## config.mk

```make
export PLATFORM = ihp-sg13g2
export DESIGN_NAME = btn_conditioner
export DESIGN_NICKNAME = d
export VERILOG_FILES = /design/src/rtl/btn_conditioner.sv
export SDC_FILE = /design/constraint.sdc
export NUM_CORES = 1
export LEC_CHECK = 0
export BUFFER_PORTS_ARGS = -buffer_cell sg13g2_buf_2
export CELL_PAD_IN_SITES_DETAIL_PLACEMENT = 1
export CELL_PAD_IN_SITES_GLOBAL_PLACEMENT = 1
export CORE_MARGIN = 20
export CORE_UTILIZATION = 40
export CTS_CLUSTER_DIAMETER = 200
export CTS_CLUSTER_SIZE = 7
export DETAILED_ROUTE_END_ITERATION = 10
export HOLD_SLACK_MARGIN = 0.05
export PLACE_DENSITY_LB_ADDON = 0.1
export SLEW_MARGIN = 20
export SYNTH_ARGS = -nofsm -noshare
export SYNTH_HDL_FRONTEND = slang
export SYNTH_SLANG_ARGS = --single-unit
```

## constraint.sdc

```tcl
create_clock -name clk -period 0.8 [get_ports clk]
set_input_delay 0.16 -clock clk [delete_from_list [all_inputs] [get_ports clk]]
set_output_delay 0.16 -clock clk [all_outputs]
set_load 0.02 [all_outputs]
```

## src/rtl/btn_conditioner.sv

```systemverilog
// ---------------------------------------------------------------------------
// btn_conditioner
//
// Conditions a raw, bouncing push-button for the stopwatch counter.
// The button is synchronised, debounced and each press is classified as
// short (start/stop) or long (clear).
//
// Ports:
//   clk           system clock, all state changes on the rising edge
//   rst_n         asynchronous active-low reset
//   btn           raw push-button, asynchronous, active-high, may bounce
//   btn_db        debounced button level
//   toggle_pulse  one-cycle pulse when a short press completes
//   clear_pulse   one-cycle pulse when a press becomes long
//   running       start/stop level, drives the counter's count enable
//
// Parameters:
//   DEBOUNCE_CYCLES  stable cycles before btn_db changes (>= 2)
//   LONG_CYCLES      debounced-pressed cycles that make a press long
//                    (> DEBOUNCE_CYCLES)
// ---------------------------------------------------------------------------
module btn_conditioner #(
   parameter int DEBOUNCE_CYCLES = 16,
   parameter int LONG_CYCLES     = 200
) (
   input  logic clk,
   input  logic rst_n,
   input  logic btn,
   output logic btn_db,
   output logic toggle_pulse,
   output logic clear_pulse,
   output logic running
);

   localparam int DB_W   = $clog2(DEBOUNCE_CYCLES);
   localparam int HOLD_W = $clog2(LONG_CYCLES);

   localparam logic [DB_W-1:0]   DB_LAST   = DB_W'(DEBOUNCE_CYCLES - 1);
   localparam logic [HOLD_W-1:0] HOLD_LAST = HOLD_W'(LONG_CYCLES - 1);

   typedef enum logic [1:0] {
      IDLE = 2'd0,
      HELD = 2'd1,
      LONG = 2'd2
   } state_t;

   logic              sync1_r;
   logic              sync2_r;
   logic              btn_db_r;
   logic [DB_W-1:0]   db_cnt_r;
   logic [HOLD_W-1:0] hold_cnt_r;
   logic [HOLD_W-1:0] hold_cnt_nxt_s;
   logic              toggle_r;
   logic              toggle_nxt_s;
   logic              clear_r;
   logic              clear_nxt_s;
   logic              running_r;
   logic              running_nxt_s;
   state_t            state_r;
   state_t            next_state_s;

   // Two-flop synchroniser for the asynchronous button input.
   always_ff @(posedge clk or negedge rst_n) begin
      if (!rst_n) begin
         sync1_r <= 1'b0;
         sync2_r <= 1'b0;
      end else begin
         sync1_r <= btn;
         sync2_r <= sync1_r;
      end
   end

   // Debounce: btn_db follows sync2 only after DEBOUNCE_CYCLES stable cycles;
   // any return to the current level restarts the count.
   always_ff @(posedge clk or negedge rst_n) begin
      if (!rst_n) begin
         btn_db_r <= 1'b0;
         db_cnt_r <= '0;
      end else if (sync2_r == btn_db_r) begin
         db_cnt_r <= '0;
      end else if (db_cnt_r == DB_LAST) begin
         btn_db_r <= sync2_r;
         db_cnt_r <= '0;
      end else begin
         db_cnt_r <= db_cnt_r + DB_W'(1);
      end
   end

   // Press-classification FSM state, hold counter and registered outputs.
   always_ff @(posedge clk or negedge rst_n) begin
      if (!rst_n) begin
         state_r    <= IDLE;
         hold_cnt_r <= '0;
         toggle_r   <= 1'b0;
         clear_r    <= 1'b0;
         running_r  <= 1'b0;
      end else begin
         state_r    <= next_state_s;
         hold_cnt_r <= hold_cnt_nxt_s;
         toggle_r   <= toggle_nxt_s;
         clear_r    <= clear_nxt_s;
         running_r  <= running_nxt_s;
      end
   end

   // Next-state and next-output logic. Release is checked before the long
   // threshold, so a toggle and a clear can never coincide. hold_cnt stops
   // at HOLD_LAST because HELD is left on that value, so it cannot wrap.
   always_comb begin
      next_state_s   = state_r;
      hold_cnt_nxt_s = hold_cnt_r;
      toggle_nxt_s   = 1'b0;
      clear_nxt_s    = 1'b0;
      running_nxt_s  = running_r;
      case (state_r)
         IDLE: begin
            if (btn_db_r) begin
               next_state_s   = HELD;
               hold_cnt_nxt_s = '0;
            end else begin
               next_state_s   = IDLE;
            end
         end
         HELD: begin
            if (!btn_db_r) begin
               next_state_s  = IDLE;
               toggle_nxt_s  = 1'b1;
               running_nxt_s = ~running_r;
            end else if (hold_cnt_r == HOLD_LAST) begin
               next_state_s  = LONG;
               clear_nxt_s   = 1'b1;
               running_nxt_s = 1'b0;
            end else begin
               hold_cnt_nxt_s = hold_cnt_r + HOLD_W'(1);
            end
         end
         LONG: begin
            if (!btn_db_r) begin
               next_state_s = IDLE;
            end else begin
               next_state_s = LONG;
            end
         end
         default: begin
            next_state_s = IDLE;
         end
      endcase
   end

   assign btn_db       = btn_db_r;
   assign toggle_pulse = toggle_r;
   assign clear_pulse  = clear_r;
   assign running      = running_r;

endmodule

```

== Word-level counts from Yosys, hierarchy flattened ==
Index checks and enable logic that the tools add are counted.
Operators by class
  equality and inequality tests: 10
  bitwise gates (word level): 2
  $add $sub $neg: 2
  multiplexer cells: 18
  reduce and logical (&&, ||, !) cells: 5
Operator list (number)
  $mux W8: 3
  $pmux W8 S2: 1
  $add A8 B1 Y8 const B: 1
  $eq A8 B8 Y1 const B: 1
  $mux W1: 8
  $mux W4: 2
  $mux W2: 3
  $ne A2 B2 Y1 const B: 3
  $pmux W2 S3: 1
  $add A4 B1 Y4 const B: 1
  $eq A4 B4 Y1 const B: 1
  $reduce_and A2 Y1: 2
  $reduce_and A4 Y1: 1
  $ne A3 B3 Y1 const B: 1
  $eq A2 B1 Y1 const B: 1
  $eq A2 B2 Y1 const B: 1
  $logic_not A2 Y1: 1
  $ne A2 B1 Y1 const B: 1
  $not A1 Y1: 2
  $reduce_bool A2 Y1: 1
  $eq A1 B1 Y1: 1
Storage, ports and cells
  output and inout bits: 4
  register bits after elaboration: 20
  bits of input ports: 3
  word-level logic and storage cells: 46

== Depth between registers and ports, before layout ==
Gate-level depths: netlist of run 1.
  depth after elaboration: 4
  depth in mapped cells: 5
  gate-level depth less buffers: 3

== Least setup slack after synthesis of run 1 ==
No wires, ideal clock.
  kind: reg2reg
  start: register btn_db_r (netlist: btn_db)
  end: register hold_cnt_r[7]
  path buffers: 2
  arrival: 0.719 ns
  required time: 0.681 ns
  setup time: 0.119 ns
  cell stages (with the launch flop): 6
  setup slack: -0.038 ns
  period minus slack after synthesis: 0.838 ns
  path through: dfrbpq_1 -> buf_8 -> nand2b_2 -> buf_4 -> or4_1 -> nand3_1
On the way
  longest elaborated chain between the ends: 2
  elaborated cells on any way between the ends: 3
  those cells by class: eq/ne (2); reduce/logical (1)
RTL lines
  start: declaration: RTL line 49  | logic btn_db_r;
  start signal: assignment: RTL line 82  | btn_db_r <= sync2_r;
  $ne A2 B2 Y1 (no line)
  $reduce_and A4 Y1 (no line) *
  end signal: assignment: RTL line 99  | hold_cnt_r <= hold_cnt_nxt_s;
  end: declaration: RTL line 51  | logic [HOLD_W-1:0] hold_cnt_r;
Every way passes the cells marked *; elsewhere a longest branch is shown, timed or not.
A chain may end at the register's enable or synchronous reset.

== Worst setup path in the final report of run 1 ==
  start: register hold_cnt_r[2]
  end: register hold_cnt_r[3]
On the way
  longest elaborated chain between the ends: 4
  elaborated cells on any way between the ends: 7
  those cells by class: add/sub (1); eq/ne (2); mux (3); reduce/logical (1)
RTL lines
  $add A8 B1 Y8: RTL line 134  | hold_cnt_nxt_s = hold_cnt_r + HOLD_W'(1);
  $mux W8: RTL line 129  | end else if (hold_cnt_r == HOLD_LAST) begin
  $mux W8: RTL line 125  | if (!btn_db_r) begin
  $pmux W8 S2: RTL line 115  | case (state_r)
Several ways; a longest one is shown, not always the timed one. The select of a mux whose other input is x is not followed.

==> qor.yml, run 1 <==
outcome:
  status: "finished with violations"
  violations: "setup timing"
worst_setup_path:
  crit_required_ns: 0.88
  rr_startpoint: "hold_cnt_r[2]"
  critPathLaunchType: "flop"
  path_class: "reg2reg"
  crit_path_start: "hold_cnt_r[2]"
  r2r_cells: 4
  critPathArrivalTime_ns: 0.90
  endpoint_kind: "flop"
  path_max_fanout: 6
  critPathMaxStageDelay_ns: 0.22
  critPathCapture: "hold_cnt_r[3]"
  rr_endpoint: "hold_cnt_r[3]"
  slowest_stage: "dfrbpq_2"
  path_cells: "nand3_1 -> buf_4 -> or4_1 -> o21ai_1"
  regToRegSetupSlack_ns: -0.03
synthesis:
  synth_ff_type: "dfrbpq_1"
  yosysSeqAreaShare: 0.5263
  ys_warn_count: 1
  yosysUniqueCellTypes: 26
  yosys-top-cells-count: "20 x dfrbpq_1, 12 x nand3_1, 9 x and2_1, 9 x nand2_1, 8 x nor2_1"
  synth_top_area_cell: "dfrbpq_1"
  ys_ff_latch: 20
  yosysMostFrequentCell: "dfrbpq_1"
  netlist_area_um2: 1862
  syn-num-nets: 106
  synth_top_area_frac: 0.5263
  avgSynthCellArea_um2: 18.07
  syn_inst: 103
  synthTopCellsByArea: "dfrbpq_1 53%, nand3_1 5.8%, and2_1 4.4%, or4_1 3.9%, nand2_1 3.5%"
cells_and_area:
  postLayoutCellArea_um2: 2304
  antenna_cells: 0
  seqCellArea_um2: 994.3
  multi_input_area_um2: 796.5
  fin_nets: 143
  syn2layout_area_growth_pct: 23.78
  drive_gt1_frac: 0.2837
  fillers: 287
floorplan:
  design.portCount: 7
  dieWidth_um: 108.2
  dieArea_um2: 11710
  core-area_um2: 4349
  taps: 0
  start_util: 0.4280
  die_h_um: 108.2
  std_cell_rows: 17
job:
  maxCapViolCount: 0
drt:
  wl_per_cell_um: 23.63
  postRouteAntennaNets: 0
  drc: 0
  vias: 819
  viasPerCell: 5.809
  drt-total-wl_mm: 3.332
  drtPass1Iterations: 4
  drt_iter0_drc: 34
power:
  p_per_area_nw_per_um2: 784.4
  power.leakage_uw: 0.1295
  ir_worst_vdd_mv: 6.581
  p_total_uw: 1807
clock_tree:
  cts_made_buffers: 5
  clk_latency_ns: 0.19
  clockRootBuffer: "buf_2"
  cts_tree: "built"
  clk_pin_slew_ns: 0.07
  cts_num_sinks: 20
  clock_path_buffers: 2
  cts-htree-levels: 2
sta:
  relSlewSlack: 0.9370
  final_max_slew_viol_count: 0
  setup-violations-final: 3
  worst_pin_slew_ns: 0.1579
  layout_min_cycle_time_ns: 0.8252
  finalClockSkew_ns: 0.01375
  whs_ns: 0.2057
  rsz0062_at_grt: "true"
  fmax_mhz: 1212
  finalCritPeriodShare: 1.032
  tns_ns: -0.04054
  finalHoldViolCount: 0
  drv_fanout: 0
  setup_ws_ns: -0.02524
grt:
  grt_pass1_wl_mm: 5.493
  first_global_vias: 911
  busiest_layer: "Metal2"
  track_usage: 0.04128
  use_metal4: 0
  grt_max_degree: 9
  antenna_found_initial: 0
  metal3_usage: 0.06329
  globalRoutemetal2Util: 0.1076
  overflow: 0
placement:
  portBuffers: 6
  gp_congestion: 0.4905
  place_hpwl_mm: 2.452
  place_area_um2: 2034
worst_hold_path:
  hold_class: "in2async"
flip-flops by register name, summed over array words and instances (netlist names):
signal and flops:
hold_cnt_r 8, db_cnt_r 4, state_r 2, btn_db 1, clear_pulse 1, running 1, sync1_r 1, sync2_r 1
toggle_pulse 1
layout make-up:
cell class / count / area share
multi-input cells: 77 / 0.3457
flip-flops and latches: 20 / 0.4315
clock buffers: 8 / 0.02913
repair buffers: 35 / 0.1913
inverters: 1 / 0.002362
metrics by stage:
step	worst slack, ns	util	std cells
after detailed placement	-0.004898	0.4677	125
final	-0.02524	0.5298	141
after floorplan	0.009699	-	103
after global placement	-0.01037	0.4677	125
after CTS	-0.01164	0.5119	141
after global routing	-0.07447	0.5298	141
worst max-delay path: cells and delay by family (launching register included):
kind,cells,cell delay [ns]
simple gates,2,0.29
flops,1,0.22
buf+inv,1,0.12
compound gates,1,0.08
worst min-delay path by stage:
| stage | startpoint | endpoint | slack (ns) | cells after the start |
|---|---|---|---|---|
| after floorplan | sync1_r | sync2_r | 0.18 | 0 |
| after global placement | sync1_r | sync2_r | 0.19 | 0 |
| after detailed placement | sync1_r | sync2_r | 0.19 | 0 |
| after CTS | rst_n | hold_cnt_r[5] | 0.21 | 1 |
| after global routing | rst_n | hold_cnt_r[5] | 0.20 | 1 |
| final | rst_n | hold_cnt_r[5] | 0.21 | 1 |
layout by cell type, fill, tap and decap left out, types with 2 or more instances in the layout:
cell,count
buf_1,17
buf_2,14
nand3_1,12
dfrbpq_1,12
and2_1,9
buf_8,9
nand2_1,8
dfrbpq_2,8
nor2_1,7
nand4_1,5
o21ai_1,5
or4_1,5
nand2b_1,3
xnor2_1,2
xor2_1,2
nor2b_1,2
nor2b_2,2
mux2_1,2
a21oi_1,2
a221oi_1,2
buf_4,2
logic make-up (layout without fill, tap and decap cells):
| family | after synthesis | in the layout | share of synthesized area |
|---|---|---|---|
| AOI/OAI and AO/OA | 11 | 11 | 0.06236 |
| xor gates and xnor gates | 4 | 4 | 0.03119 |
| buffers and inverters | 6 | 44 | 0.05166 |
| DFF | 20 | 20 | 0.5263 |
| muxes | 2 | 2 | 0.01949 |
| and+or+nand+nor | 60 | 60 | 0.3090 |
report_power, final:
group          total (uW)  switching [uW]  internal, uW
Clock                 391             224           167
Combinational        46.3            22.4          23.8
Sequential           1370            10.7          1360
Total                1810             257          1550
repair_timing:
item	in CTS	in global routing
gates cloned	0	0
setup endpoints to repair	11	13
setup buffers	7	2
resized for setup	12	14
pin swaps	12	15
hold endpoints to repair	1	0
hold buffers	1	0
metal layers:
layer	share of wire	wire, um
Metal5	0	0
Metal4	0.0051	17
Metal3	0.41	1381
Metal2	0.58	1933
Note: power is estimated with default switching activity, not from simulation.
==> run 2, diff against run 1 <==
==> constraint.sdc (replaced) <==
create_clock -name clk -period 0.8 [get_ports clk]
set_input_delay 0.08 -clock clk [delete_from_list [all_inputs] [get_ports clk]]
set_output_delay 0.08 -clock clk [all_outputs]
set_load 0.02 [all_outputs]
==> qor.yml, run 2 (synthesis results as in run 1) <==
worst_setup_path:
  crit_buf_inv: 1
  crit_required_ns: 0.87
  critPathTopFamily: "simple AND/OR/NAND/NOR gates"
  rr_startpoint: "state_r[1]"
  regToRegSetupSlack_ns: -0.02
  path_class: "reg2reg"
  slowest_stage: "dfrbpq_2"
  critPathArrivalTime_ns: 0.89
  rr_endpoint: "hold_cnt_r[3]"
  endpoint_kind: "flop"
  path_cells: "nand2b_2 -> buf_8 -> or4_1 -> o21ai_1"
  critPathMaxStageDelay_ns: 0.20
  critPathLaunchType: "flop"
  path_max_fanout: 8
  r2r_cells: 4
sta:
  finalCritPeriodShare: 1.024
  whs_ns: 0.09963
  setup-violations-final: 5
  finalClockSkew_ns: 0.009826
  drv_fanout: 0
  final_max_slew_viol_count: 0
  tns_ns: -0.06336
  worst_pin_slew_ns: 0.1659
  rsz0062_at_grt: "true"
  fmax_mhz: 1220
  setup_ws_ns: -0.01955
  finalHoldViolCount: 0
  layout_min_cycle_time_ns: 0.8196
  relSlewSlack: 0.9338
floorplan:
  design.portCount: 7
  die_h_um: 108.2
  taps: 0
  dieWidth_um: 108.2
  dieArea_um2: 11710
  start_util: 0.4280
  core-area_um2: 4349
  std_cell_rows: 17
drt:
  wl_per_cell_um: 23.46
  postRouteAntennaNets: 0
  drt_iter0_drc: 79
  drt-total-wl_mm: 3.401
  viasPerCell: 6.014
  drc: 0
  vias: 872
  drtPass1Iterations: 4
grt:
  busiest_layer: "Metal2"
  antenna_found_initial: 0
  overflow: 0
  grt_max_degree: 9
  first_global_vias: 917
  globalRoutemetal2Util: 0.1193
  grt_pass1_wl_mm: 5.731
  track_usage: 0.04431
  metal3_usage: 0.06509
  use_metal4: 0
clock_tree:
  cts_tree: "built"
  clockRootBuffer: "buf_2"
  clk_pin_slew_ns: 0.07
  clk_latency_ns: 0.20
  clock_path_buffers: 2
  cts_made_buffers: 5
  cts_num_sinks: 20
  cts-htree-levels: 2
cells_and_area:
  top_register: "hold_cnt_r"
  fin_nets: 147
  fillers: 309
  drive_gt1_frac: 0.2414
  largest_reg_flops: 8
  reg_top3: "hold_cnt_r (8), db_cnt_r (4), state_r (2)"
  postLayoutCellArea_um2: 2235
  final_cell_mix: "25 x buf_1, 16 x buf_2, 13 x dfrbpq_1, 12 x nand3_1, 9 x nand2_1"
  final_common_cell: "buf_1"
  antenna_cells: 0
  seqCellArea_um2: 992.5
  multi_input_area_um2: 794.7
  syn2layout_area_growth_pct: 20.08
placement:
  place_hpwl_mm: 2.490
  pre_cts_ws_ns: -0.03594
  place_area_um2: 2005
  portBuffers: 6
  gp_congestion: 0.4903
outcome:
  status: "finished with violations"
  violations: "setup timing"
power:
  swShare: 0.1415
  intPower_uw: 1543
  switchingPower_uw: 254.2
  clockPowerShare: 0.217
  power.leakage_uw: 0.1274
  ir_worst_vdd_mv: 3.761
  p_per_area_nw_per_um2: 803.9
  power_frac_comb: 0.021
  seq_power_share: 0.762
worst_hold_path:
  hold_class: "in2async"
job:
  maxCapViolCount: 0
run 2: per-layer routing:
metal / vias up / part of all wire / routed length, um
Metal3: 16 / 0.42 / 1429
Metal4: 0 / 0.013 / 44
Metal1: 459 / - / -
Metal5: - / 0 / 0
Metal2: 397 / 0.57 / 1927
run 2: how the worst max path moves through the flow:
stage | startpoint | endpoint | slack, ns | cells past startpoint
finish | state_r[1] | hold_cnt_r[3] | -0.02 | 4
global placement | hold_cnt_r[0] | running | -0.01 | 4
floorplan | btn_db | hold_cnt_r[7] | 0.01 | 5
CTS | hold_cnt_r[2] | hold_cnt_r[4] | -0.02 | 4
detailed placement | hold_cnt_r[0] | running | -0.04 | 4
global route | hold_cnt_r[1] | hold_cnt_r[5] | -0.09 | 5
run 2: cell type report:
class | count | area share
sequential | 20 | 0.4440
multi-input combinational | 77 | 0.3555
timing repair buffer | 39 | 0.1680
clock buffer | 8 | 0.03003
inverter | 1 | 0.002435
run 2: power by group through the flow:
stage                     clock, uW  combinational (uW)  sequential, uW
after floorplan                   0                13.0            1390
after global placement            0                34.5            1390
after detailed placement          0                35.3            1390
after CTS                       404                38.8            1370
after global routing            449                41.6            1370
final                           390                37.4            1370
run 2: metrics by stage:
step / instances / total power [uW] / util
3_3_place_gp: 125 / 1427 / 0.4610
6_report: 145 / 1797 / 0.5140
4_1_cts: 140 / 1812 / 0.4977
3_5_place_dp: 125 / 1429 / 0.4610
2_1_floorplan: 103 / 1405 / -
5_1_grt: 145 / 1858 / 0.5140
run 2: what timing repair did:
action,in CTS,in global routing
hold endpoints to repair,1,0
gates cloned,0,0
endpoints found under the setup margin,11,12
gates resized for setup,9,7
hold buffers,1,0
setup buffers,6,7
pin swaps,14,20
==> run 3, diff against run 2 <==
==> constraint.sdc (replaced) <==
create_clock -name clk -period 1.05 [get_ports clk]
set_input_delay 0.105 -clock clk [delete_from_list [all_inputs] [get_ports clk]]
set_output_delay 0.105 -clock clk [all_outputs]
set_load 0.02 [all_outputs]
==> qor.yml, run 3 (synthesis results as in run 1) <==
outcome:
  status: "finished clean"
worst_setup_path:
  critPathCapture: "hold_cnt_r[7]"
  crit_path_start: "hold_cnt_r[2]"
  crit_required_ns: 1.12
  r2r_cells: 4
  endpoint_kind: "flop"
  regToRegSetupSlack_ns: 0.1
  critPathLaunchType: "flop"
  rr_endpoint: "hold_cnt_r[7]"
  critPathArrivalTime_ns: 1.02
  rr_startpoint: "hold_cnt_r[2]"
  path_class: "reg2reg"
  path_max_fanout: 7
drt:
  drt-total-wl_mm: 3.046
  drc: 0
  vias: 771
  drtPass1Iterations: 4
  viasPerCell: 6.425
  drt_iter0_drc: 49
  wl_per_cell_um: 25.38
  postRouteAntennaNets: 0
sta:
  setup_ws_ns: 0.09505
  rsz0062_at_grt: "false"
  finalCritPeriodShare: 0.9095
  setup-violations-final: 0
  drv_fanout: 0
  final_max_slew_viol_count: 0
  finalHoldViolCount: 0
  tns_ns: 0
  finalClockSkew_ns: 0.009655
  relSlewSlack: 0.9059
  fmax_mhz: 1047
  layout_min_cycle_time_ns: 0.9550
  worst_pin_slew_ns: 0.2359
power:
  ir_worst_vdd_mv: 2.741
  p_per_area_nw_per_um2: 677.6
  p_total_uw: 1329
  power.leakage_uw: 0.1466
floorplan:
  dieWidth_um: 108.2
  dieArea_um2: 11710
  taps: 0
  die_h_um: 108.2
  start_util: 0.4280
  std_cell_rows: 17
  core-area_um2: 4349
  design.portCount: 7
cells_and_area:
  reg_top3: "hold_cnt_r (8), db_cnt_r (4), state_r (2)"
  top_register: "hold_cnt_r"
  antenna_cells: 0
  final_cell_mix: "20 x dfrbpq_1, 12 x nand3_1, 12 x buf_2"
  fillers: 303
  fin_nets: 125
  syn2layout_area_growth_pct: 5.361
  final_common_cell: "dfrbpq_1"
  largest_reg_flops: 8
  drive_gt1_frac: 0.1333
grt:
  grt_pass1_wl_mm: 5.212
  grt_max_degree: 9
  overflow: 0
  first_global_vias: 830
  track_usage: 0.04050
  antenna_found_initial: 0
clock_tree:
  cts_tree: "built"
  clockRootBuffer: "buf_2"
  cts_resized: 0
  hold_buffers: 1
  cts-htree-levels: 2
  cts_num_sinks: 20
  cts_made_buffers: 5
  clk_latency_ns: 0.20
  clk_pin_slew_ns: 0.07
  post-cts-setup-buffers: 0
  clock_path_buffers: 2
placement:
  portBuffers: 6
  gp_congestion: 0.4890
  pre_cts_ws_ns: 0.1231
  place_hpwl_mm: 2.294
worst_hold_path:
  hold_class: "in2async"
job:
  maxCapViolCount: 0
==> run 3: how the worst min path moves through the flow <==
stage | startpoint | endpoint | slack [ns] | cells after the start
CTS | rst_n | hold_cnt_r[1] | 0.09 | 1
global route | rst_n | hold_cnt_r[1] | 0.08 | 1
floorplan | btn | sync1_r | 0.14 | 0
global placement | sync1_r | sync2_r | 0.19 | 0
detailed placement | sync1_r | sync2_r | 0.18 | 0
finish | rst_n | hold_cnt_r[1] | 0.1 | 1
==> run 3: per-stage QoR <==
| stage | instances | hold slack [ns] | instance area, um^2 | utilization |
|---|---|---|---|---|
| 2_1_floorplan | 103 | 0.1372 | 1862 | - |
| 4_1_cts | 120 | 0.09331 | 1961 | 0.4510 |
| 5_1_grt | 120 | 0.08395 | 1961 | 0.4510 |
| 3_3_place_gp | 114 | 0.1879 | 1900 | 0.4368 |
| 6_report | 120 | 0.09821 | 1961 | 0.4510 |
| 3_5_place_dp | 114 | 0.1848 | 1900 | 0.4368 |
==> run 3: final cells by class <==
cell class,count,area (um^2),area share
Sequential cell,20,979.8,0.4995
Multi-Input combinational cell,77,785.6,0.4006
Timing Repair Buffer,17,145.2,0.07401
Clock buffer,5,45.36,0.02313
Inverter,1,5.443,0.002775
==> run 3: worst max-delay path: stages, from the launching register on <==
cell	delay, ns
dfrbpq_1	0.25
nand3_1	0.25
buf_1	0.14
o21ai_1	0.10
nand3_1	0.09
==> run 3: report_power, final <==
| part | total, uW | internal [uW] | switching [uW] |
|---|---|---|---|
| combinational | 29.2 | 12.4 | 16.8 |
| clock | 256 | 94.9 | 161 |
| sequential | 1040 | 1040 | 8.29 |
==> run 3: layer usage <==
metal | wire length [um] | up-vias | global-route usage
Metal1 | - | 413 | -
Metal2 | 1540 | 353 | 0.09466
Metal3 | 1498 | 5 | 0.07019
Metal4 | 6 | 0 | 0
Metal5 | 0 | - | 0
